===== src/rtl/arb_pkg.sv =====
// Shared definitions for the round-robin arbiter family: FSM state encoding
// and the grant-ID width helper used when N comes from a parent level.
package arb_pkg;

  typedef enum logic {
    ARB_IDLE  = 1'b0,
    ARB_GRANT = 1'b1
  } arb_state_e;

  // Never returns 0, so a one-requester or MAX_HOLD=1 build still gets a real vector.
  function automatic int arb_id_w(input int n);
    return (n > 1) ? $clog2(n) : 1;
  endfunction

endpackage


===== src/rtl/rr_pick.sv =====
// Rotating priority encoder: first eligible requester at or above ptr,
// wrapping mod N. Masked bits are never picked.
module rr_pick #(
  parameter int N    = 4,
  parameter int ID_W = 2
) (
  input  logic [N-1:0]    req,
  input  logic [N-1:0]    mask,
  input  logic [ID_W-1:0] ptr,
  output logic [N-1:0]    pick,
  output logic [ID_W-1:0] pick_id,
  output logic            any
);

  logic [N-1:0]    eligible;
  logic [ID_W-1:0] idx;

  assign eligible = req & ~mask;

  always_comb begin
    pick    = '0;
    pick_id = '0;
    any     = 1'b0;
    idx     = '0;
    for (int i = 0; i < N; i++) begin
      idx = ID_W'((int'(ptr) + i) % N);
      if (!any && eligible[idx]) begin
        any       = 1'b1;
        pick[idx] = 1'b1;
        pick_id   = idx;
      end
    end
  end

endmodule


===== src/rtl/rr_arbiter_param.sv =====
// N-way round-robin arbiter with registered one-hot grant and owner ID.
// Define ARB_TIMEOUT_EN to pre-empt an owner after MAX_HOLD cycles while others wait.
//
// state     | meaning
// ARB_IDLE  | no owner; any request is granted from ptr upward
// ARB_GRANT | owner gnt_id holds the resource until it drops its request
module rr_arbiter_param
  import arb_pkg::*;
#(
  parameter  int N        = 4,
  parameter  int MAX_HOLD = 8,
  localparam int ID_W     = arb_id_w(N)
) (
  input  logic            clk,
  input  logic            reset,
  input  logic [N-1:0]    req,
  output logic [N-1:0]    gnt,
  output logic            gnt_valid,
  output logic [ID_W-1:0] gnt_id
);

  if (N < 2 || MAX_HOLD < 1) begin : g_bad_param
    $error("rr_arbiter_param: N must be >= 2 and MAX_HOLD >= 1");
  end

  arb_state_e      state_q, state_d;
  logic [ID_W-1:0] ptr_q, ptr_d;
  logic [N-1:0]    gnt_q, gnt_d;
  logic [ID_W-1:0] gnt_id_q, gnt_id_d;
  logic            gnt_valid_q, gnt_valid_d;

  logic [ID_W-1:0] nxt_ptr, pick_ptr, pick_id;
  logic [N-1:0]    pick_mask, pick;
  logic            pick_any, owner_req;

`ifdef ARB_TIMEOUT_EN
  localparam int HOLD_W = arb_id_w(MAX_HOLD);
  logic [HOLD_W-1:0] hold_q, hold_d;
  logic              hold_sat;
  assign hold_sat = (hold_q == HOLD_W'(MAX_HOLD - 1));
`endif

  assign nxt_ptr   = (gnt_id_q == ID_W'(N - 1)) ? '0 : gnt_id_q + ID_W'(1);
  assign owner_req = |(req & gnt_q);
  // While owned, search starts just past the owner and skips it, which serves
  // both release and pre-emption with a single picker.
  assign pick_ptr  = (state_q == ARB_GRANT) ? nxt_ptr : ptr_q;
  assign pick_mask = (state_q == ARB_GRANT) ? gnt_q : '0;

  rr_pick #(.N(N), .ID_W(ID_W)) u_pick (
    .req     (req),
    .mask    (pick_mask),
    .ptr     (pick_ptr),
    .pick    (pick),
    .pick_id (pick_id),
    .any     (pick_any)
  );

  always_comb begin
    state_d     = state_q;
    ptr_d       = ptr_q;
    gnt_d       = gnt_q;
    gnt_id_d    = gnt_id_q;
    gnt_valid_d = gnt_valid_q;
`ifdef ARB_TIMEOUT_EN
    hold_d      = hold_q;
`endif
    case (state_q)
      ARB_IDLE: begin
        if (pick_any) begin
          state_d     = ARB_GRANT;
          gnt_d       = pick;
          gnt_id_d    = pick_id;
          gnt_valid_d = 1'b1;
`ifdef ARB_TIMEOUT_EN
          hold_d      = '0;
`endif
        end
      end
      ARB_GRANT: begin
        if (!owner_req) begin
          ptr_d = nxt_ptr;
`ifdef ARB_TIMEOUT_EN
          hold_d = '0;
`endif
          if (pick_any) begin
            gnt_d    = pick;
            gnt_id_d = pick_id;
          end else begin
            state_d     = ARB_IDLE;
            gnt_d       = '0;
            gnt_id_d    = '0;
            gnt_valid_d = 1'b0;
          end
        end
`ifdef ARB_TIMEOUT_EN
        else if (hold_sat && pick_any) begin
          ptr_d    = nxt_ptr;
          gnt_d    = pick;
          gnt_id_d = pick_id;
          hold_d   = '0;
        end else if (!hold_sat) begin
          hold_d = hold_q + HOLD_W'(1);
        end
`endif
      end
      default: state_d = ARB_IDLE;
    endcase
  end

  always_ff @(posedge clk or negedge reset) begin
    if (!reset) begin
      state_q     <= ARB_IDLE;
      ptr_q       <= '0;
      gnt_q       <= '0;
      gnt_id_q    <= '0;
      gnt_valid_q <= 1'b0;
`ifdef ARB_TIMEOUT_EN
      hold_q      <= '0;
`endif
    end else begin
      state_q     <= state_d;
      ptr_q       <= ptr_d;
      gnt_q       <= gnt_d;
      gnt_id_q    <= gnt_id_d;
      gnt_valid_q <= gnt_valid_d;
`ifdef ARB_TIMEOUT_EN
      hold_q      <= hold_d;
`endif
    end
  end

  assign gnt       = gnt_q;
  assign gnt_valid = gnt_valid_q;
  assign gnt_id    = gnt_id_q;

endmodule


===== config.mk =====
export PLATFORM = ihp-sg13g2
export DESIGN_NAME = rr_arbiter_param
export DESIGN_NICKNAME = d
export VERILOG_FILES = /design/src/rtl/arb_pkg.sv /design/src/rtl/rr_pick.sv /design/src/rtl/rr_arbiter_param.sv
export SDC_FILE = /design/constraint.sdc
export NUM_CORES = 1
export LEC_CHECK = 0
export BUFFER_PORTS_ARGS = -buffer_cell sg13g2_buf_4
export CAP_MARGIN = 20
export CORE_AREA = 18 18 81 84
export DETAILED_ROUTE_END_ITERATION = 10
export DIE_AREA = 0 0 99 102
export PLACE_DENSITY = 0.64
export SKIP_CTS_REPAIR_TIMING = 1
export SLEW_MARGIN = 5
export SYNTH_ARGS = -nofsm -noshare
export SYNTH_HDL_FRONTEND = slang
export SYNTH_SLANG_ARGS = --single-unit

===== constraint.sdc =====
create_clock -name clk -period 1.69 [get_ports clk]
set_clock_uncertainty 0.05 [all_clocks]
set_input_delay 0.338 -clock clk [delete_from_list [all_inputs] [get_ports clk]]
set_output_delay 0.338 -clock clk [all_outputs]
set_load 0.01 [all_outputs]

# --- After elaboration in Yosys (flattened, before gate mapping) ---
# Cells that the tools add are included.
# W data, S select, Z words.
totals:
  register_bits: 10
  input_bits: 6
classes:
  n_addsub: 4
  n_lt_le_gt_ge: 8
  eq_ne: 4
  muxes: 46
  bitwise: 8
  n_reduce_logical: 14
ops:
  columns: ["cell", "n"]
  rows:
  - ["$mux W4", 8]
  - ["$mux W2", 9]
  - ["$mux W1", 17]
  - ["$lt A2 B3 Y1 const B", 4]
  - ["$or A4 B4 Y4", 3]
  - ["$and A4 B4 Y4", 2]
  - ["$bmux W1 S2", 4]
  - ["$demux W1 S2", 4]
  - ["$ge A2 B1 Y1 const B", 4]
  - ["$pmux W4 S2", 1]
  - ["$logic_and A1 B1 Y1", 7]
  - ["$ne A2 B2 Y1 const B", 3]
  - ["$add A2 B1 Y2 const B", 2]
  - ["$add A2 B2 Y2 const B", 2]
  - ["$not A4 Y4", 1]
  - ["$pmux W1 S2", 2]
  - ["$pmux W2 S2", 1]
  - ["$reduce_and A2 Y1", 2]
  - ["$reduce_or A4 Y1", 1]
  - ["$logic_not A1 Y1", 3]
  - ["$reduce_and A3 Y1", 1]
  - ["$eq A2 B2 Y1 const B", 1]
  - ["$not A1 Y1", 2]

# --- Logic depth before layout (Yosys ltp) ---
depth:
  ltp_word: 18
  ltp_mapped: 7
  depth_no_buf: 5

# --- Hierarchy ---
# Synthesis repeated with hierarchy kept, for this count alone.
unflattened:
  hier_cells: 95
  hier_area_um2: 1360.6
modules_own_cells:
  columns: ["module", "instances", "cells_each", "area_per_inst_um2"]
  rows:
  - ["rr_arbiter_param", 1, 61, 1026.9]
  - ["rr_pick", 1, 34, 333.8]

# --- Worst setup path before layout ---
# Ideal clock, no wire load.
synth_timing:
  path_type: "register to register"
  start: "register gnt_id_q[0], in the netlist gnt_id[0]"
  end: "register gnt_id_q[1], in the netlist gnt_id[1]"
  setup_time_ps: 119
  arrival_time_ps: 1050
  slack_ps: 472
  path_stages_with_launch: 7
  synth_period_minus_slack_ps: 1218
  cell_sequence: "dfrbpq_1 > buf_8 > xor2_1 > a21o_1 > mux2_1 > a221oi_1 > mux2_1"
synth_between:
  elab_chain_len: 18
  word_cells_on_any_way: 35
  classes_between: "add/sub: 4; eq/ne: 2; mux: 22; reduce/logical: 7"
synth_lines:
  columns: ["item", "line_no", "text"]
  rows:
  - ["from (decl)", "rr_arbiter_param.sv:29", "logic [ID_W-1:0] gnt_id_q, gnt_id_d;"]
  - ["from (signal assigned)", "rr_arbiter_param.sv:125", "gnt_id_q <= gnt_id_d;"]
  - ["$add A2 B1 Y2 / $eq A2 B2 Y1 (equally long branches)", "rr_arbiter_param.sv:43", "assign nxt_ptr = (gnt_id_q == ID_W'(N - 1)) ? '0 : gnt_id_q + ID_W'(1);"]
  - ["$mux W2 (*)", "rr_arbiter_param.sv:43", null]
  - ["$mux W2 (*)", "rr_arbiter_param.sv:47", "assign pick_ptr = (state_q == ARB_GRANT) ? nxt_ptr : ptr_q;"]
  - ["parallel branches: the longest is 15 deep, another holds $add A2 B1 Y2", null, null]
# Mark *: on every way between the ends. The select of a mux whose other input is x is not followed.
# A chain may end at the register's enable or synchronous reset.

# --- Worst setup path after layout ---
layout_timing:
  start: "register gnt_id_q[1], in the netlist gnt_id[1]"
  end: "register gnt_id_q[1], in the netlist gnt_id[1]"
# Same word-level chain as after synthesis.

==> PnR_summary.wiki <==
{| class="wikitable"
! Metric !! Value
|-
| CP Launch Type || flop
|-
| Final critical delay including setup and external delays || 1.34 ns
|-
| Hold Path Stages || 2
|-
| Fraction of final layout cells sized beyond drive strength 1 || 13.8%
|-
| Outcome || complete, no violations
|-
| Worst slack after detailed placement || 0.356 ns
|-
| Remaining max-slew budget at the tightest pin || roughly 85%
|-
| End of the worst hold path || gnt_valid
|-
| Num tapcells || 0
|-
| Length of the first detailed-routing pass in iterations || 4
|-
| Endpoint type of the worst setup path || flop
|-
| Critical Path Fanout Max || 6
|-
| Final antenna diode count || 0
|-
| Hold path startpoint || gnt_valid
|-
| Class of the most critical setup path || reg -> reg
|-
| Initial core utilization || 33.5%
|-
| Fmax || ~750 MHz
|-
| Wire per inst || 23.9 microns
|-
| Detailed placement HPWL || 2.10 mm
|-
| Final worst-path setup slack || 0.353 ns
|-
| Post-synthesis to final-layout area growth || 13.5%
|-
| Remaining global-route overflow || 0
|-
| TritonCTS clock tree || built
|-
| Leading cell types by total area after synthesis || dfrbpq_1 36%, mux2_1 8.1%, o21ai_1 6.7%, a221oi_1 5.4%, a21o_1 4.7%
|-
| Total track usage || 4.09%
|-
| Per-cell via count in the routed design || 6.69
|-
| Count of pins on the block boundary || 13
|-
| Non-Filler Cell Area, Final || 1530 sq um
|-
| Register-to-Register Setup Slack || approximately 0.35 ns
|-
| Count of endpoints failing hold in the final timing report || 0
|-
| Filler Cell Count || roughly 270
|-
| Clock root buffer || buf_2
|-
| Critical R2R Launch || gnt_id[1]
|-
| Synth Warn # || 1
|-
| Total negative slack for setup checks || 0 ns
|-
| Post-layout net count || roughly 120
|-
| Pins over their slew limit || 0
|-
| CTS sink cnt || 10
|-
| Placement row count || 17
|-
| Reg clk slew, reported paths || 0.06 ns
|-
| Post-route antenna net violation count || 0
|-
| Leak pwr || 160 nW
|-
| First-iteration detailed-routing DRC count || 88
|-
| Vertical extent of the die || 102 microns
|-
| Placed standard-cell area || 1500 sq um
|-
| Clock latency on the worst-skew pair || 0.16 ns
|-
| Worst path arrival time || approximately 1.3 ns
|-
| Final routed DRC violation total || 0
|-
| Number of buffers created by CTS || 3
|-
| Synth cell count leaders || 10 x dfrbpq_1, 10 x o21ai_1, 7 x nand2_1
|-
| PwrDens || between 800 and 900 nW/um^2
|-
| Period utilization || 79.1%
|-
| Wire length of the first global-routing pass || 4.67 mm
|-
| Required time at the endpoint of the critical path || 1.68 ns
|-
| Most used flip-flop cell after synthesis || dfrbpq_1
|-
| Number of violations of the max-capacitance limit || 0
|-
| Total of flip-flops plus latches after synthesis || 10
|-
| Worst Max-Slew Pin Slew || 0.373 ns
|-
| Number of buffers on the longest clock path || 2
|-
| Number of levels in the clock H-tree || 1
|-
| Proportion of netlist area held by the largest area contributor || 36.4%
|-
| Net count after synthesis || 99
|-
| Maximum number of pins on one net before global-route repair || 9
|-
| Number of failing setup endpoints in the final timing report || 0
|-
| Total vias in the final route || 729
|-
| Number of max-fanout violations in the final report || 0
|-
| Maximum resistive drop on vdd || 5.29 mV
|-
| R2R cell count || 5
|-
| Largest area contributor in the synthesized netlist || dfrbpq_1
|-
| Width of the die || 99 microns
|-
| Initial antenna violation count || 0
|-
| Port buffer count || 12
|-
| Setup repair after global routing missed its margin || false
|-
| Hold Crit Class || reg -> reg
|-
| Post-Syn Instances || 93
|-
| Final RePlAce weighted congestion || approximately 0.47
|-
| Vias in the first global route || 760
|-
| Distinct cells, synth || 22
|-
| Post-Syn Area || 1340 sq um
|-
| Routed WL || 2.60 mm
|-
| DIE AREA || 10100 sq um
|-
| Endpoint of the lowest-slack register-to-register path || gnt_id[1]
|-
| Fraction of the yosys area taken by sequential cells || between 30% and 40%
|-
| Area inside the core boundary || 4010 sq um
|-
| Post-Syn Area per Cell || between 10 and 15 sq um
|}
## layout by cell type, fill, tap and decap left out, drive strengths merged, types with 2 or more instances in the layout
master,count
buf,20
o21ai,10
dfrbpq,10
nand2,7
nor2,6
mux2,6
nand2b,6
a22oi,5
inv,5
a221oi,5
a21o,5
a21oi,5
or2,4
nor3,4
nor2b,3
nand3,3
nand3b,2
## worst max-delay path, stage by stage (launching register included)
cell	delay [ns]
dfrbpq_1	0.25
xor2_1	0.24
a21o_1	0.20
mux2_1	0.17
a221oi_1	0.18
mux2_1	0.13
## power by group
part           internal, mW  switching [mW]
Clock                0.0353          0.0460
Combinational         0.333           0.308
Sequential            0.459          0.0727
Total                 0.827           0.427
## routing by layer
layer	wire, microns	part of all wire, %	track usage [%]	vias up
Metal5	0	0	0	-
Metal2	1350	52	10.2	334
Metal3	1170	45	6.54	19
Metal4	83	3.2	0	0
Metal1	-	-	-	376
## metrics by stage
step / std cells / power (mW) / hold WS (ns) / utilization, %
finish: 109 / 1.25 / 0.279 / 38.1
global route: 109 / 1.36 / 0.287 / 38.1
CTS: 109 / 1.26 / 0.278 / 38.1
detailed placement: 106 / 1.17 / 0.262 / 37.4
global placement: 106 / 1.17 / 0.261 / 37.4
floorplan: 93 / 1.01 / 0.238 / -
## worst max-delay path by stage
stage	from	end	slack (ns)	cells past startpoint
after floorplan	gnt_id[0]	gnt_id[1]	0.47	6
after global placement	state_q	gnt_id[0]	0.37	5
after detailed placement	req[2]	gnt[2]	0.36	6
after CTS	gnt_id[1]	gnt_id[1]	0.35	5
after global routing	state_q	gnt[2]	0.25	5
final	gnt_id[1]	gnt_id[1]	0.35	5
## logic make-up (layout without fill, tap and decap cells)
family | Yosys count | after routing | synth area share (%)
simple gates | 37 | 37 | 23.9
compound gates | 30 | 30 | 24.3
flops | 10 | 10 | 36.4
buf+inv | 9 | 25 | 6.21
mux | 6 | 6 | 8.10
xor+xnor | 1 | 1 | 1.08
## area by class of cell
type	instances	area (sq um)	share of cell area, %
clock buffer	3	27.2	1.78
inverter	5	27.2	1.78
multi-input combinational	74	771	50.5
sequential	10	490	32.1
timing repair buffer	17	210	13.8
## state kept, by name, indices dropped and copies added (netlist names)
name       count
gnt            4
gnt_id         2
gnt_valid      1
ptr_q          2
state_q        1
(Power assumes the default switching activity.)
